`src/rtl/aurora_hls_nfc_ctrl_if.sv`:
```
// NFC message channel between the flow-control generator and the Aurora core.
// The generator is the master: it offers tvalid/tdata and the core answers with tready.
interface aurora_hls_nfc_ctrl_if;
  logic        tvalid;
  logic        tready;
  logic [0:15] tdata;

  modport master (output tvalid, output tdata, input tready);
  modport slave  (input tvalid, input tdata, output tready);
endinterface

```
`src/rtl/aurora_hls_nfc_ctrl.sv`:
```
// Native flow-control generator: watches RX FIFO fill against XOFF/XON thresholds with
// hysteresis, emits XOFF/XON on the NFC channel, optionally refreshes XOFF, keeps statistics.
module aurora_hls_nfc_ctrl #(
  parameter int          LEVEL_W   = 10,
  parameter int          REFRESH_W = 16,
  parameter int          CNT_W     = 32,
  parameter logic [15:0] XOFF_CODE = 16'hFFFF,
  parameter logic [15:0] XON_CODE  = 16'h0000
) (
  input  logic                 clk,
  input  logic                 rst_n,
  input  logic                 counter_reset,
  input  logic                 enable,
  input  logic [LEVEL_W-1:0]   fifo_level,
  input  logic [LEVEL_W-1:0]   thr_xoff,
  input  logic [LEVEL_W-1:0]   thr_xon,
  input  logic [REFRESH_W-1:0] refresh_period,
  input  logic                 rx_tvalid,
  aurora_hls_nfc_ctrl_if.master nfc,
  output logic                 paused,
  output logic [CNT_W-1:0]     xoff_count,
  output logic [CNT_W-1:0]     xon_count,
  output logic [CNT_W-1:0]     refresh_count,
  output logic [CNT_W-1:0]     max_overrun
);

  typedef enum logic [2:0] {
    ST_RESET,
    ST_IDLE,
    ST_XOFF_SEND,
    ST_XOFF_HOLD,
    ST_XON_SEND
  } state_t;

  state_t               state_q, state_d;
  logic                 tvalid_q, tvalid_d;
  logic [0:15]          tdata_q, tdata_d;
  logic                 paused_d;
  logic [REFRESH_W-1:0] timer_q, timer_d, refresh_last;
  logic [CNT_W-1:0]     overrun_q, overrun_inc, overrun_d;
  logic [CNT_W-1:0]     xoff_d, xon_d, refresh_d, max_d;
  logic                 start_ep, refresh_ev, xon_done;

  function automatic logic [CNT_W-1:0] sat_inc(input logic [CNT_W-1:0] v);
    return (&v) ? v : v + CNT_W'(1);
  endfunction

  assign refresh_last = refresh_period - REFRESH_W'(1);
  assign overrun_inc  = (paused && rx_tvalid) ? sat_inc(overrun_q) : overrun_q;

  // NOTE: every always_comb output gets a default first, so no path can infer a latch.
  always_comb begin
    state_d    = state_q;
    tvalid_d   = tvalid_q;
    tdata_d    = tdata_q;
    paused_d   = paused;
    timer_d    = timer_q;
    start_ep   = 1'b0;
    refresh_ev = 1'b0;
    xon_done   = 1'b0;
    case (state_q)
      ST_RESET: state_d = ST_IDLE;
      ST_IDLE: begin
        if (enable && fifo_level >= thr_xoff) begin
          state_d  = ST_XOFF_SEND;
          tvalid_d = 1'b1;
          tdata_d  = XOFF_CODE;
          paused_d = 1'b1;
          start_ep = 1'b1;
        end
      end
      ST_XOFF_SEND: begin
        if (nfc.tready) begin
          tvalid_d = 1'b0;
          timer_d  = '0;
          state_d  = ST_XOFF_HOLD;
        end
      end
      ST_XOFF_HOLD: begin
        // Release takes priority over refresh, so colliding thresholds still terminate.
        if (fifo_level <= thr_xon) begin
          state_d  = ST_XON_SEND;
          tvalid_d = 1'b1;
          tdata_d  = XON_CODE;
        end else if (refresh_period != '0 && timer_q == refresh_last) begin
          state_d    = ST_XOFF_SEND;
          tvalid_d   = 1'b1;
          tdata_d    = XOFF_CODE;
          refresh_ev = 1'b1;
        end else begin
          timer_d = timer_q + REFRESH_W'(1);
        end
      end
      ST_XON_SEND: begin
        if (nfc.tready) begin
          tvalid_d = 1'b0;
          paused_d = 1'b0;
          xon_done = 1'b1;
          state_d  = ST_IDLE;
        end
      end
      default: state_d = ST_IDLE;
    endcase
  end

  // Statistics; a same-cycle counter_reset beats any increment or max update.
  always_comb begin
    xoff_d    = xoff_count;
    xon_d     = xon_count;
    refresh_d = refresh_count;
    max_d     = max_overrun;
    overrun_d = overrun_inc;
    if (counter_reset) begin
      xoff_d    = '0;
      xon_d     = '0;
      refresh_d = '0;
      max_d     = '0;
      overrun_d = '0;
    end else begin
      if (start_ep) begin
        xoff_d    = sat_inc(xoff_count);
        overrun_d = '0;
      end
      if (refresh_ev) refresh_d = sat_inc(refresh_count);
      if (xon_done) begin
        xon_d = sat_inc(xon_count);
        if (overrun_inc > max_overrun) max_d = overrun_inc;
      end
    end
  end

  // NOTE: sequential state uses non-blocking assignments so all flops update together.
  always_ff @(posedge clk) begin
    if (!rst_n) begin
      state_q       <= ST_RESET;
      tvalid_q      <= 1'b0;
      tdata_q       <= '0;
      paused        <= 1'b0;
      timer_q       <= '0;
      overrun_q     <= '0;
      xoff_count    <= '0;
      xon_count     <= '0;
      refresh_count <= '0;
      max_overrun   <= '0;
    end else begin
      state_q       <= state_d;
      tvalid_q      <= tvalid_d;
      tdata_q       <= tdata_d;
      paused        <= paused_d;
      timer_q       <= timer_d;
      overrun_q     <= overrun_d;
      xoff_count    <= xoff_d;
      xon_count     <= xon_d;
      refresh_count <= refresh_d;
      max_overrun   <= max_d;
    end
  end

  assign nfc.tvalid = tvalid_q;
  assign nfc.tdata  = tdata_q;

endmodule
```
`src/flat_wrapper.sv`:
```
// flat-port wrapper written by rule: the top's interface ports become plain ports
module aurora_hls_nfc_ctrl_flat 
#(
  parameter int          LEVEL_W   = 10,
  parameter int          REFRESH_W = 16,
  parameter int          CNT_W     = 32,
  parameter logic [15:0] XOFF_CODE = 16'hFFFF,
  parameter logic [15:0] XON_CODE  = 16'h0000
)
  (clk, rst_n, counter_reset, enable, fifo_level, thr_xoff, thr_xon, refresh_period, rx_tvalid, paused, xoff_count, xon_count, refresh_count, max_overrun, nfc_tvalid, nfc_tdata, nfc_tready);
  aurora_hls_nfc_ctrl_if nfc_i ();
  input  logic clk;
  input  logic rst_n;
  input  logic counter_reset;
  input  logic enable;
  input  logic [LEVEL_W-1:0] fifo_level;
  input  logic [LEVEL_W-1:0] thr_xoff;
  input  logic [LEVEL_W-1:0] thr_xon;
  input  logic [REFRESH_W-1:0] refresh_period;
  input  logic rx_tvalid;
  output logic paused;
  output logic [CNT_W-1:0] xoff_count;
  output logic [CNT_W-1:0] xon_count;
  output logic [CNT_W-1:0] refresh_count;
  output logic [CNT_W-1:0] max_overrun;
  output wire logic [$bits(nfc_i.tvalid)-1:0] nfc_tvalid;
  output wire logic [$bits(nfc_i.tdata)-1:0] nfc_tdata;
  input wire logic [$bits(nfc_i.tready)-1:0] nfc_tready;
  assign nfc_tvalid = nfc_i.tvalid;
  assign nfc_tdata = nfc_i.tdata;
  assign nfc_i.tready = nfc_tready;
  aurora_hls_nfc_ctrl #(.LEVEL_W(LEVEL_W), .REFRESH_W(REFRESH_W), .CNT_W(CNT_W), .XOFF_CODE(XOFF_CODE), .XON_CODE(XON_CODE)) u_core (.clk(clk), .rst_n(rst_n), .counter_reset(counter_reset), .enable(enable), .fifo_level(fifo_level), .thr_xoff(thr_xoff), .thr_xon(thr_xon), .refresh_period(refresh_period), .rx_tvalid(rx_tvalid), .nfc(nfc_i), .paused(paused), .xoff_count(xoff_count), .xon_count(xon_count), .refresh_count(refresh_count), .max_overrun(max_overrun));
endmodule
```
`config.mk`:
```
export PLATFORM = asap7
export DESIGN_NAME = aurora_hls_nfc_ctrl_flat
export DESIGN_NICKNAME = d
export VERILOG_FILES = /design/src/rtl/aurora_hls_nfc_ctrl_if.sv /design/src/rtl/aurora_hls_nfc_ctrl.sv /design/src/flat_wrapper.sv
export SDC_FILE = /design/constraint.sdc
export NUM_CORES = 1
export LEC_CHECK = 0
export BUFFER_PORTS_ARGS = -buffer_cell BUFx2_ASAP7_75t_R
export CAP_MARGIN = 0
export CORE_MARGIN = 2
export CORE_UTILIZATION = 30
export CORNER = TC
export CTS_CLUSTER_SIZE = 12
export DETAILED_ROUTE_END_ITERATION = 10
export GPL_ROUTABILITY_DRIVEN = 1
export PLACE_DENSITY = 0.58
export SYNTH_ARGS = -nofsm -noshare
export SYNTH_HDL_FRONTEND = slang
export SYNTH_SLANG_ARGS = --single-unit
```
`constraint.sdc`:
```
# times in ps, capacitances in fF
create_clock -name clk -period 890 [get_ports clk]
set_clock_uncertainty 5 [all_clocks]
set_input_delay 133.5 -clock clk [delete_from_list [all_inputs] [get_ports clk]]
set_output_delay 133.5 -clock clk [all_outputs]
set_load 1 [all_outputs]
```
## Word-level counts from Yosys, hierarchy flattened

Cells that the tools add are included.

| word-level totals | value |
|---|---|
| bits in registers | 197 |
| input port bits | 52 |
| output and inout port bits | 146 |
| logic and storage cells | 88 |

| operators by class | value |
|---|---|
| add/sub/neg operators | 6 |
| magnitude comparators | 3 |
| equal/unequal tests | 12 |
| multiplexer cells | 29 |
| bitwise operators | 4 |
| reductions and logical operators | 24 |

Operators with widths:

| kind | count |
|---|---|
| 32-bit by 1-bit adder with 32-bit output, second input constant | 4 |
| 32-bit AND reduction | 4 |
| 16-bit 2-to-1 mux | 6 |
| 32-bit 2-to-1 mux | 2 |
| 16-bit case mux with 2 select lines | 2 |
| 32-bit greater-than comparator | 1 |
| 16-bit by 1-bit adder with 16-bit output, second input constant | 1 |
| 16-bit equality test | 1 |
| 16-bit nonzero test | 1 |
| 16-bit by 1-bit subtractor with 16-bit output, second input constant | 1 |
| 3-bit 2-to-1 mux | 5 |
| 3-bit case mux with 4 select lines | 1 |
| 4-bit AND reduction | 3 |
| 1-bit 2-to-1 mux | 11 |
| 10-bit >= comparator | 1 |
| 10-bit less-or-equal comparator | 1 |
| 2-bit inequality test, second input constant | 4 |
| 2-bit AND reduction | 4 |
| 3-bit by 2-bit equality test with 1-bit output, second input constant | 2 |
| 3-bit AND reduction | 2 |
| 2-bit nonzero test | 3 |
| 2-bit by 1-bit inequality test with 1-bit output, second input constant | 2 |
| 1-bit inverter | 4 |
| 2-bit OR reduction | 2 |
| 8 further kinds | 10 |

## Logic depth before layout (Yosys ltp)

Gate-level depths: netlist of run 1.

| depth | value |
|---|---|
| word-level depth | 7 |
| depth in mapped cells | 15 |
| mapped depth without buffers | 11 |

## Least setup slack after synthesis of run 1

Ideal clock, no wire load.

| path | value |
|---|---|
| path type | input to register |
| start | input refresh_period[2] |
| end | register u_core.refresh_count[15] |
| library setup time | 20.3 ps |
| arrival time | 577.1 ps |
| required time | 864.7 ps |
| slack | 287.5 ps |
| stages | 14 |
| buffers on the path | 3 |
| cells stage by stage | OR3x1 > BUFx2 > OR5x1 > OR4x1 > XNOR2x2 > AND3x1 > AND5x1 > OA21x2 > NAND2x1 > BUFx2 > BUFx2 > OR4x1 > NAND2x1 > AND3x1 |

| between the ends | value |
|---|---|
| longest elaborated chain between the ends | 7 |
| elaborated cells on any way between the ends | 8 |
| those cells by class | add/sub (1); eq/ne (1); mux (3); reduce/logical (3) |

Ends and longest elaborated chain:

| what | line | source |
|---|---|---|
| start: declaration | flat_wrapper.sv:19 | `input logic [REFRESH_W-1:0] refresh_period;` |
| 16-bit by 1-bit subtractor with 16-bit output | aurora_hls_nfc_ctrl.sv:48 | `assign refresh_last = refresh_period - REFRESH_W'(1);` |
| 16-bit equality test | aurora_hls_nfc_ctrl.sv:85 | `end else if (refresh_period != '0 && timer_q == refresh_last) begin` |
| 1-bit logical AND (*) | aurora_hls_nfc_ctrl.sv:85 |  |
| 1-bit 2-to-1 mux (*) | aurora_hls_nfc_ctrl.sv:85 |  |
| 1-bit 2-to-1 mux (*) | aurora_hls_nfc_ctrl.sv:81 | `if (fifo_level <= thr_xon) begin` |
| 1-bit 2-to-1 mux (*) | aurora_hls_nfc_ctrl.sv:61 | `case (state_q)` |
| 2-bit AND reduction (no line) (*) | - |  |
| end signal: assignment | aurora_hls_nfc_ctrl.sv:154 | `refresh_count <= refresh_d;` |
| end: declaration | aurora_hls_nfc_ctrl.sv:23 | `output logic [CNT_W-1:0] refresh_count,` |

Mark *: on every way between the ends. The rest lies on a longest branch, timed or not.
A chain may end at the register's enable or synchronous reset.

## Final worst setup path of run 1

| path | value |
|---|---|
| start | register u_core.overrun_q[19] |
| end | register u_core.max_overrun[27] |

| between the ends | value |
|---|---|
| longest elaborated chain between the ends | 5 |
| elaborated cells on any way between the ends | 6 |
| those cells by class | add/sub (1); order compare (1); mux (2); reduce/logical (2) |

Ends and longest elaborated chain:

| what | line | source |
|---|---|---|
| start: declaration | aurora_hls_nfc_ctrl.sv:40 | `logic [CNT_W-1:0] overrun_q, overrun_inc, overrun_d;` |
| start signal: assignment | aurora_hls_nfc_ctrl.sv:151 | `overrun_q <= overrun_d;` |
| 32-bit by 1-bit adder with 32-bit output or 32-bit AND reduction (tied branches) | aurora_hls_nfc_ctrl.sv:45 | `return (&v) ? v : v + CNT_W'(1);` |
| 32-bit 2-to-1 mux | aurora_hls_nfc_ctrl.sv:45 |  |
| 32-bit 2-to-1 mux (*) | aurora_hls_nfc_ctrl.sv:49 | `assign overrun_inc = (paused && rx_tvalid) ? sat_inc(overrun_q) : overrun_q;` |
| 32-bit greater-than comparator | aurora_hls_nfc_ctrl.sv:127 | `if (overrun_inc > max_overrun) max_d = overrun_inc;` |
| 2-bit AND reduction (no line) | - |  |
| end signal: assignment | aurora_hls_nfc_ctrl.sv:155 | `max_overrun <= max_d;` |
| end: declaration | aurora_hls_nfc_ctrl.sv:24 | `output logic [CNT_W-1:0] max_overrun` |

Marks and branches as above.

==> results of run 1 <==
## cell type report
| class | count | share of cell area (%) |
|---|---|---|
| sequential | 182 | 28.5 |
| multi-input combinational | 894 | 51.4 |
| inverter | 195 | 4.57 |
| timing repair buffer | 202 | 7.94 |
| tap | 170 | 2.66 |
| clock buffer | 21 | 3.59 |
| clock inverter | 11 | 1.39 |
## cell usage after synthesis
master      n
AND2x2     74
AND3x1    131
AND4x1     11
AND5x1      7
AND5x2      1
AO211x2     3
AO21x1     77
AO221x1     5
AO222x2     2
AO22x1      7
AO31x2      8
AO32x1      7
AO33x2      1
AOI211x1    8
AOI21x1    12
AOI221x1    1
AOI22x1     3
BUFx2      58
BUFx3      10
BUFx4f      3
DFFHQNx1  182
INVx1     195
MAJx2      12
NAND2x1    58
NAND3x1     4
NAND3x2     1
NOR2x1     31
NOR3x1      8
OA211x2    61
OA21x2     27
OA221x2     1
OA222x2     1
OA22x2      4
OA31x2      5
OAI21x1    53
OAI22x1     1
OR2x2      43
OR3x1      84
OR4x1      54
OR5x1      15
XNOR2x2    57
XOR2x2     16
## registers in the layout, indices dropped and copies added (netlist names)
signal and count:
u_core.max_overrun 32, u_core.xoff_count 32, u_core.refresh_count 32, u_core.overrun_q 32
u_core.state_q 3, u_core.paused 1, u_core.nfc.tvalid 1, u_core.xon_count 32
u_core.nfc.tdata 1, u_core.timer_q 16
## per-layer routing
metal	GRT usage [%]	vias to the layer above	share of wire, %
M1	-	4936	-
M2	13.9	6673	40
M3	12.3	671	46
M4	3.79	125	12
M5	1.89	0	3.2
M6	0	0	0
M7	0	-	0
## cells in the final DEF (no fill, tap or decap), types with 7 or more instances in the layout
cell	count
NAND2x1	58
AOI211x1	8
NOR2x1	31
OR2x2	43
OA21x2	27
AND3x1	131
NOR3x1	8
OR4x1	54
DFFHQNx1	182
AO22x1	7
XOR2x2	16
AO21x1	77
AO32x1	7
OAI21x1	53
AO31x2	8
OR3x1	84
OR5x1	15
BUFx16f	16
AOI21x1	12
XNOR2x2	57
AND5x1	7
AND4x1	11
OA211x2	61
BUFx2	198
MAJx2	12
AND2x2	74
INVx1	195
## stage by stage
stage | cell area, µm² | worst slack [ps] | power, mW
6_report | 186 | 162 | 0.585
5_1_grt | 186 | 136 | 0.599
4_1_cts | 186 | 169 | 0.591
3_5_place_dp | 177 | 176 | 0.301
3_3_place_gp | 177 | 179 | 0.301
2_1_floorplan | 163 | 288 | 0.291
## final timing paths
| path | to | slack, ps | cells after the start | from |
|---|---|---|---|---|
| worst max-delay path | u_core.max_overrun[27] | 162 | 13 | u_core.overrun_q[19] |
| worst min-delay path | u_core.xoff_count[11] | 51 | 1 | u_core.xoff_count[11] |
| worst max register to register | u_core.max_overrun[27] | 162 | 13 | u_core.overrun_q[19] |
| worst min register to register | u_core.xoff_count[11] | 51 | 1 | u_core.xoff_count[11] |
## kinds of logic (layout without fill, tap and decap cells)
kind of cell,count (synthesis),after routing
buf+inv,266,429
simple gates,522,522
xor+xnor,73,73
flops,182,182
fa+ha+maj,12,12
compound gates,287,287
## power groups by stage
| stage | Combinational [mW] | Clock [mW] | Sequential (mW) |
|---|---|---|---|
| final | 0.0449 | 0.292 | 0.248 |
| after global routing | 0.0478 | 0.304 | 0.247 |
| after CTS | 0.0457 | 0.297 | 0.248 |
| after detailed placement | 0.0456 | 0 | 0.256 |
| after global placement | 0.0454 | 0 | 0.256 |
| after floorplan | 0.0363 | 0 | 0.255 |
==> qor.txt, run 1 <==
status - completed
Seq/Total Area, Yosys - 32.6%
Detailed Route WL - 4.04 mm
# diodes - 0
pin slew with the least headroom to its limit - 253 ps
Adder-Cell Fraction of Synth Area - 0.967%
DR pass1 iterations - 4
post-synth top area cell - DFFHQNx1
CP max stage delay - 92 ps
Syn Area/Cell - 0.121 µm²
FF+latch count, synth - 182
TritonCTS clock tree - done
post-synthesis cell area - 163 µm²
starting density of the core - 30.6%
via-per-instance ratio - 7.41
clk slew on worst S/H paths - 16 ps
CP max-delay cell - DFFHQNx1
vias post-DR - 12,405
Post-Layout Cell Count - 1,675
die area - 745 µm²
post-synthesis xor/xnor area fraction - 7.19%
Hold Crit Class - flop to flop
Worst Path Arrival - 796 ps
area of the multi-input gates - 95.8 µm²
# Post-CTS Setup Buffers - 0
DRT antenna net count - 0
Max IR drop VDD - 1270 µV
DR WL/cell - 2.41 µm
post-placement cell count - 1,643
initial drt markers - 307
grt total ovfl - 0
Core Box Area - 533 µm²
unique cell type count in the Yosys netlist - 42
Synth Instances - 1,342
unrepaired setup endpoints after global routing - false
share of total power in combinational logic - 7.7%
Sw Pwr - 0.148 mW
Die Y - 27.3 µm
first-pass GRT wire length - 6.14 mm
CTS Buf Count - 17
CP Max Fanout - 33
Final nets - 1,544
Worst EP required - 958 ps
CTS resizes - 0
Pins Over Slew Limit - 0
WS Path Type - flop to flop
Post-Syn Nets - 1,394
PD cells - 3140 mW/mm²
Clock Tree Root - BUFx8
crit end category - flop
largest net degree at the start of global routing - 92
f_max - 1370 MHz
Flop pwr share - 42.4%
post-synthesis compound-gate area fraction - 20.9%
Clock Latency Late Sink - 83 ps
DR WL M4 - 467 µm
Setup violations, final - 0
post-layout util - 35.0%
sw frac - 25.2%
Crit path buffers/inverters - 2
M3 Wirelength - 1.85 mm
cts hold-fix bufs - 0
clock sink count - 182
Synth top area share - 32.6%
setup TNS - 0 ps
port buffer count - 197
ranking of synthesized cells by area - DFFHQNx1 (33%), AND3x1 (7.0%), XNOR2x2 (5.6%)
flip-flop and latch area - 53.1 µm²
yosys warns - 1
Worst Setup Start Kind - flop
Area growth syn-to-layout - 14.5%
Final period util - 81.8%
fin crit period - 728 ps
Cell Rows - 85
clock share of power - 49.9%
DRC - 0
endpoints failing hold - 0
GP Congestion - 0.549
Static Leak - 187 nW
Bufs on Longest Clock Path - 2
CP Cell Sequence - OR4x1, OR4x1, NOR3x1, OR5x1, AND2x2, XNOR2x2, AND3x1, AND4x1, AO21x1, BUFx3, NOR2x1, BUFx3, AO21x1
hold slack - 51.5 ps
GRT Resource Usage Total - 6.50%
dpl hpwl - 3.13 mm
simple-gate area share of the yosys netlist - 29.8%
vias in the first global route - 11,544
DIE WIDTH - 27.3 µm
WL M2 - 1.60 mm
share of cells above drive strength 1 - 36.6%
max cap viols - 0
largest family of logic cells by synthesized area - simple AND/OR/NAND/NOR gates
I/O pins - 198
Rel. slew slack - 21.1%
CP top delay family - simple AND/OR/NAND/NOR gates
H-Tree Depth - 4
Fillers - 2,529
Int Pwr - 0.437 mW
Note: power is estimated with default switching activity, not from simulation.
==> run 2: changes to the inputs <==
PLACE_DENSITY = 0.6   (was 0.58)
clock period = 665 ps   (was 890 ps; I/O delays follow)
==> qor.txt, run 2 (synthesis results as in run 1) <==
status - completed (unchanged)
f_max - 1600 MHz (was 1370 MHz)
initial drt markers - 314 (was 307)
largest net degree at the start of global routing - 63 (was 92)
unrepaired setup endpoints after global routing - false (unchanged)
H-Tree Depth - 4 (unchanged)
die area - 745 µm² (unchanged)
Core Box Area - 533 µm² (unchanged)
area of the multi-input gates - 95.8 µm² (unchanged)
Cell Rows - 85 (unchanged)
TritonCTS clock tree - done (unchanged)
starting density of the core - 30.6% (unchanged)
most frequent cells in the layout - BUFx2 (197), INVx1 (195), DFFHQNx1 (182) (was BUFx2 (198), INVx1 (195), DFFHQNx1 (182))
first-pass GRT wire length - 6.23 mm (was 6.14 mm)
grt total ovfl - 0 (unchanged)
Area growth syn-to-layout - 14.4% (was 14.5%)
Bufs on Longest Clock Path - 2 (unchanged)
GP Congestion - 0.556 (was 0.549)
Clock Latency Late Sink - 85 ps (was 83 ps)
GRT Resource Usage Total - 6.60% (was 6.50%)
setup TNS - 0 ps (unchanged)
Worst Path Arrival - 692 ps (was 796 ps)
endpoints failing hold - 0 (unchanged)
Final nets - 1,553 (was 1,544)
port buffer count - 197 (unchanged)
Pins Over Slew Limit - 0 (unchanged)
clk slew on worst S/H paths - 16 ps (about the same)
Worst Setup Start Kind - flop (unchanged)
I/O pins - 198 (unchanged)
via-per-instance ratio - 7.50 (was 7.41)
Setup violations, final - 0 (unchanged)
Final period util - 93.7% (was 81.8%)
DIE WIDTH - 27.3 µm (unchanged)
CTS Buf Count - 17 (unchanged)
DRC - 0 (unchanged)
CP Max Fanout - 26 (was 33)
WS Path Type - flop to flop (unchanged)
Fillers - 2,572 (was 2,529)
DR WL/cell - 2.44 µm (was 2.41 µm)
Clock Tree Root - BUFx8 (unchanged)
cts hold-fix bufs - 0 (unchanged)
Die Y - 27.3 µm (unchanged)
dpl hpwl - 3.21 mm (was 3.13 mm)
Hold Crit Class - primary input to flop (was flop to flop)
# diodes - 0 (unchanged)
most common cell after layout, fill and taps aside - BUFx2 (unchanged)
Static Leak - 188 nW (was 187 nW)
CTS resizes - 0 (unchanged)
Max IR drop VDD - 1450 µV (was 1270 µV)
post-route cell area - 186 µm² (about the same)
Post-Layout Cell Count - 1,684 (was 1,675)
flip-flop and latch area - 53.1 µm² (unchanged)
max cap viols - 0 (unchanged)
fin crit period - 623 ps (was 728 ps)
Final Worst Setup Slack - 41.8 ps (was 162 ps)
DR pass1 iterations - 4 (unchanged)
post-placement cell count - 1,652 (was 1,643)
DRT antenna net count - 0 (unchanged)
vias post-DR - 12,631 (was 12,405)
# Post-CTS Setup Buffers - 0 (unchanged)
Rel. slew slack - 28.1% (was 21.1%)
PD cells - 4060 mW/mm² (was 3140 mW/mm²)
share of cells above drive strength 1 - 37.0% (was 36.6%)
Worst EP required - 734 ps (was 958 ps)
clock sink count - 182 (unchanged)
placed inst area - 178 µm² (was 177 µm²)
pin slew with the least headroom to its limit - 230 ps (was 253 ps)
crit end category - flop (unchanged)
pre-CTS setup slack - 51.5 ps (was 176 ps)
total power - 0.757 mW (was 0.585 mW)
vias in the first global route - 11,503 (was 11,544)
Detailed Route WL - 4.11 mm (was 4.04 mm)
-- run 2: cell count changes in the layout (fill, tap and decap cells not counted) --
cell and delta:
BUFx6f +1, INVx3 +1, INVx6 +3, BUFx4f +1, CKINVDCx10 +1, BUFx2 -1, BUFx3 +8, CKINVDCx6p67 -2
BUFx24 -2, INVx8 -1
-- run 2: through the flow --
step / hold slack (ps) / util (%)
6_report: 44.8 / 35.0
5_1_grt: 38.7 / 35.0
4_1_cts: 44.3 / 35.0
3_5_place_dp: 52.1 / 33.4
3_3_place_gp: 52.5 / 33.4
2_1_floorplan: 49.0 / -
-- run 2: critical path, cell delays in order, from the launching register on --
cell,delay (ps)
DFFHQNx1,70
OR4x1,49
OR4x1,77
OA31x2,61
NAND2x1,48
XNOR2x2,49
XNOR2x2,34
AND2x2,20
AND4x1,31
AO21x1,23
BUFx3,29
NOR2x1,18
BUFx3,43
OA211x2,44
-- run 2: final timing paths --
check	slack (ps)	to	cells past startpoint	start
hold reg to reg	52	u_core.refresh_count[31]	1	u_core.refresh_count[31]
setup reg to reg	42	u_core.max_overrun[31]	13	u_core.overrun_q[20]
setup / recovery	42	u_core.max_overrun[31]	13	u_core.overrun_q[20]
hold / removal	45	u_core.max_overrun[0]	3	counter_reset
-- run 2: report_power, final --
| group | leakage [nW] | switching [mW] | internal (mW) |
|---|---|---|---|
| clock network | 11.3 | 0.161 | 0.203 |
| registers | 39.8 | 0.00289 | 0.329 |
| logic | 137 | 0.0338 | 0.0274 |
-- run 2: routing by layer --
layer / GRT usage (%) / vias to the layer above / wire [µm] / share of wire (%)
M1: - / 4954 / - / -
M2: 14.7 / 6898 / 1630 / 40
M3: 12.3 / 659 / 1890 / 46
M4: 3.17 / 120 / 461 / 11
M5: 2.12 / 0 / 132 / 3.2
M6: 0 / 0 / 0 / 0
M7: 0 / - / 0 / 0
-- run 2: area by class of cell --
| cell class | count | share of cell area [%] |
|---|---|---|
| tap | 170 | 2.66 |
| inverter | 195 | 4.58 |
| clock inverter | 13 | 1.35 |
| sequential | 182 | 28.5 |
| multi-input combinational | 894 | 51.4 |
| clock buffer | 19 | 3.14 |
| timing repair buffer | 211 | 8.39 |
==> run 3: changes to the inputs <==
PLACE_DENSITY = default   (was 0.6)
PLACE_DENSITY_LB_ADDON = 0.25   (was default)
==> qor.txt, run 3 (synthesis results as in run 1) <==
Worst Setup Start Kind - flop (unchanged)
DRT antenna net count - 0 (unchanged)
Core Box Area - 533 µm² (unchanged)
# diodes - 0 (unchanged)
WS Path Type - flop to flop (unchanged)
H-Tree Depth - 4 (unchanged)
Final period util - 93.0% (was 93.7%)
Die Y - 27.3 µm (unchanged)
clk slew on worst S/H paths - 16 ps (about the same)
GP Congestion - 0.567 (was 0.556)
Hold Crit Endpoint - u_core.max_overrun[0] (unchanged)
pre-CTS setup slack - 49.2 ps (was 51.5 ps)
Area growth syn-to-layout - 14.6% (was 14.4%)
f_max - 1620 MHz (was 1600 MHz)
status - completed (unchanged)
Worst EP required - 735 ps (was 734 ps)
RR Endpoint - u_core.max_overrun[31] (unchanged)
Final Worst Setup Slack - 46.8 ps (was 41.8 ps)
crit end category - flop (unchanged)
# Post-CTS Setup Buffers - 0 (unchanged)
clock share of power - 47.4% (was 48.1%)
DIE WIDTH - 27.3 µm (unchanged)
Clock Latency Late Sink - 84 ps (was 85 ps)
Hold Path Cell Cnt - 3 (unchanged)
Cell Rows - 85 (unchanged)
sw frac - 27.2% (was 26.1%)
Post-Layout Cell Count - 1,688 (was 1,684)
largest net degree at the start of global routing - 60 (was 63)
vias post-DR - 12,316 (was 12,631)
dpl hpwl - 3.20 mm (was 3.21 mm)
setup TNS - 0 ps (unchanged)
grt total ovfl - 0 (unchanged)
critical register-to-register path startpoint - u_core.overrun_q[24] (was u_core.overrun_q[20])
Worst Path Arrival - 688 ps (was 692 ps)
die area - 745 µm² (unchanged)
Flop pwr share - 44.4% (was 43.8%)
clock sink count - 182 (unchanged)
hold slack - 43.2 ps (was 44.8 ps)
Static Leak - 189 nW (was 188 nW)
Bufs on Longest Clock Path - 2 (unchanged)
post-placement cell count - 1,656 (was 1,652)
Hold Crit Class - primary input to flop (unchanged)
pin slew with the least headroom to its limit - 212 ps (was 230 ps)
PD cells - 4000 mW/mm² (was 4060 mW/mm²)
starting density of the core - 30.6% (unchanged)
CTS Buf Count - 17 (unchanged)
initial drt markers - 221 (was 314)
GRT Resource Usage Total - 6.62% (was 6.60%)
Clock Tree Root - BUFx8 (unchanged)
unrepaired setup endpoints after global routing - false (unchanged)
port buffer count - 197 (unchanged)
via-per-instance ratio - 7.30 (was 7.50)
first-pass GRT wire length - 6.20 mm (was 6.23 mm)
TritonCTS clock tree - done (unchanged)
hold path start - counter_reset (unchanged)
fin crit period - 618 ps (was 623 ps)
CP Max Fanout - 25 (was 26)
Rel. slew slack - 33.6% (was 28.1%)
Detailed Route WL - 4.13 mm (was 4.11 mm)
Fillers - 2,594 (was 2,572)
vias in the first global route - 11,425 (was 11,503)
most common cell after layout, fill and taps aside - BUFx2 (unchanged)
DR WL/cell - 2.45 µm (was 2.44 µm)
Int Pwr - 0.543 mW (was 0.559 mW)
Pins Over Slew Limit - 0 (unchanged)
Final nets - 1,557 (was 1,553)
Sw Pwr - 0.203 mW (was 0.198 mW)
I/O pins - 198 (unchanged)
CTS resizes - 0 (unchanged)
Max IR drop VDD - 1600 µV (was 1450 µV)
endpoints failing hold - 0 (unchanged)
most frequent cells in the layout - BUFx2 (197), INVx1 (195), DFFHQNx1 (182) (unchanged)
cts hold-fix bufs - 0 (unchanged)
DR pass1 iterations - 4 (unchanged)
share of total power in combinational logic - 8.2% (was 8.1%)
max cap viols - 0 (unchanged)
share of cells above drive strength 1 - 37.2% (was 37.0%)
DRC - 0 (unchanged)
register-to-register setup slack - 47 ps (was 42 ps)
Setup violations, final - 0 (unchanged)
worst reg2reg path depth - 12 (was 13)
==> run 3: cell count changes in the layout (fill, tap and decap cells not counted) <==
cell and delta:
INVx6 -4, INVx8 +4, BUFx3 +2, BUFx4f -1
INVx5 +2, CKINVDCx8 +1, BUFx24 -1, BUFx6f +2
CKINVDCx10 -1
==> run 3: worst max-delay path by stage <==
stage,from,endpoint,depth (start not counted)
global placement,refresh_period[1],u_core.refresh_count[3],13
floorplan,refresh_period[2],u_core.refresh_count[15],14
CTS,u_core.overrun_q[24],u_core.max_overrun[31],12
global route,u_core.overrun_q[24],u_core.max_overrun[31],12
detailed placement,refresh_period[1],u_core.refresh_count[3],13
finish,u_core.overrun_q[24],u_core.max_overrun[31],12
==> run 3: final cells by class <==
cell class | count | area [µm²] | share of cell area (%)
Inverter | 195 | 8.53 | 4.57
Tap cell | 170 | 4.96 | 2.66
Clock buffer | 17 | 5.31 | 2.84
Sequential cell | 182 | 53.1 | 28.4
Multi-Input combinational cell | 894 | 95.8 | 51.3
Timing Repair Buffer | 215 | 16.1 | 8.63
Clock inverter | 15 | 2.81 | 1.51
==> run 3: power by group through the flow <==
stage	combinational, mW	clock [mW]	sequential (mW)
floorplan	0.0485	0	0.341
global placement	0.0618	0	0.342
detailed placement	0.0621	0	0.342
CTS	0.0622	0.361	0.332
global route	0.0649	0.371	0.331
finish	0.0611	0.354	0.332
==> run 3: per-layer routing <==
metal / track usage, % / vias up / routed length (µm)
M1: - / 4962 / -
M2: 14.6 / 6630 / 1690
M3: 12.6 / 598 / 1900
M4: 3.55 / 126 / 449
M5: 1.65 / 0 / 98
M6: 0 / 0 / 0
M7: 0 / - / 0
==> run 3: critical path, stage by stage, from the launching register on <==
cell and delay, ps:
DFFHQNx1 68, OR4x1 53, OR4x1 75, OA31x2 62, NAND2x1 47, XNOR2x2 50
XNOR2x2 35, AND2x2 21, AND4x1 31, AO21x1 44, NOR2x1 23, BUFx3 42
OA211x2 44
==> run 3: metrics by stage <==
stage | power [mW] | cell area [µm²] | util, %
after floorplan | 0.389 | 163 | -
after global placement | 0.404 | 178 | 33.5
after detailed placement | 0.404 | 178 | 33.5
after CTS | 0.754 | 187 | 35.0
after global routing | 0.767 | 187 | 35.0
final | 0.747 | 187 | 35.0
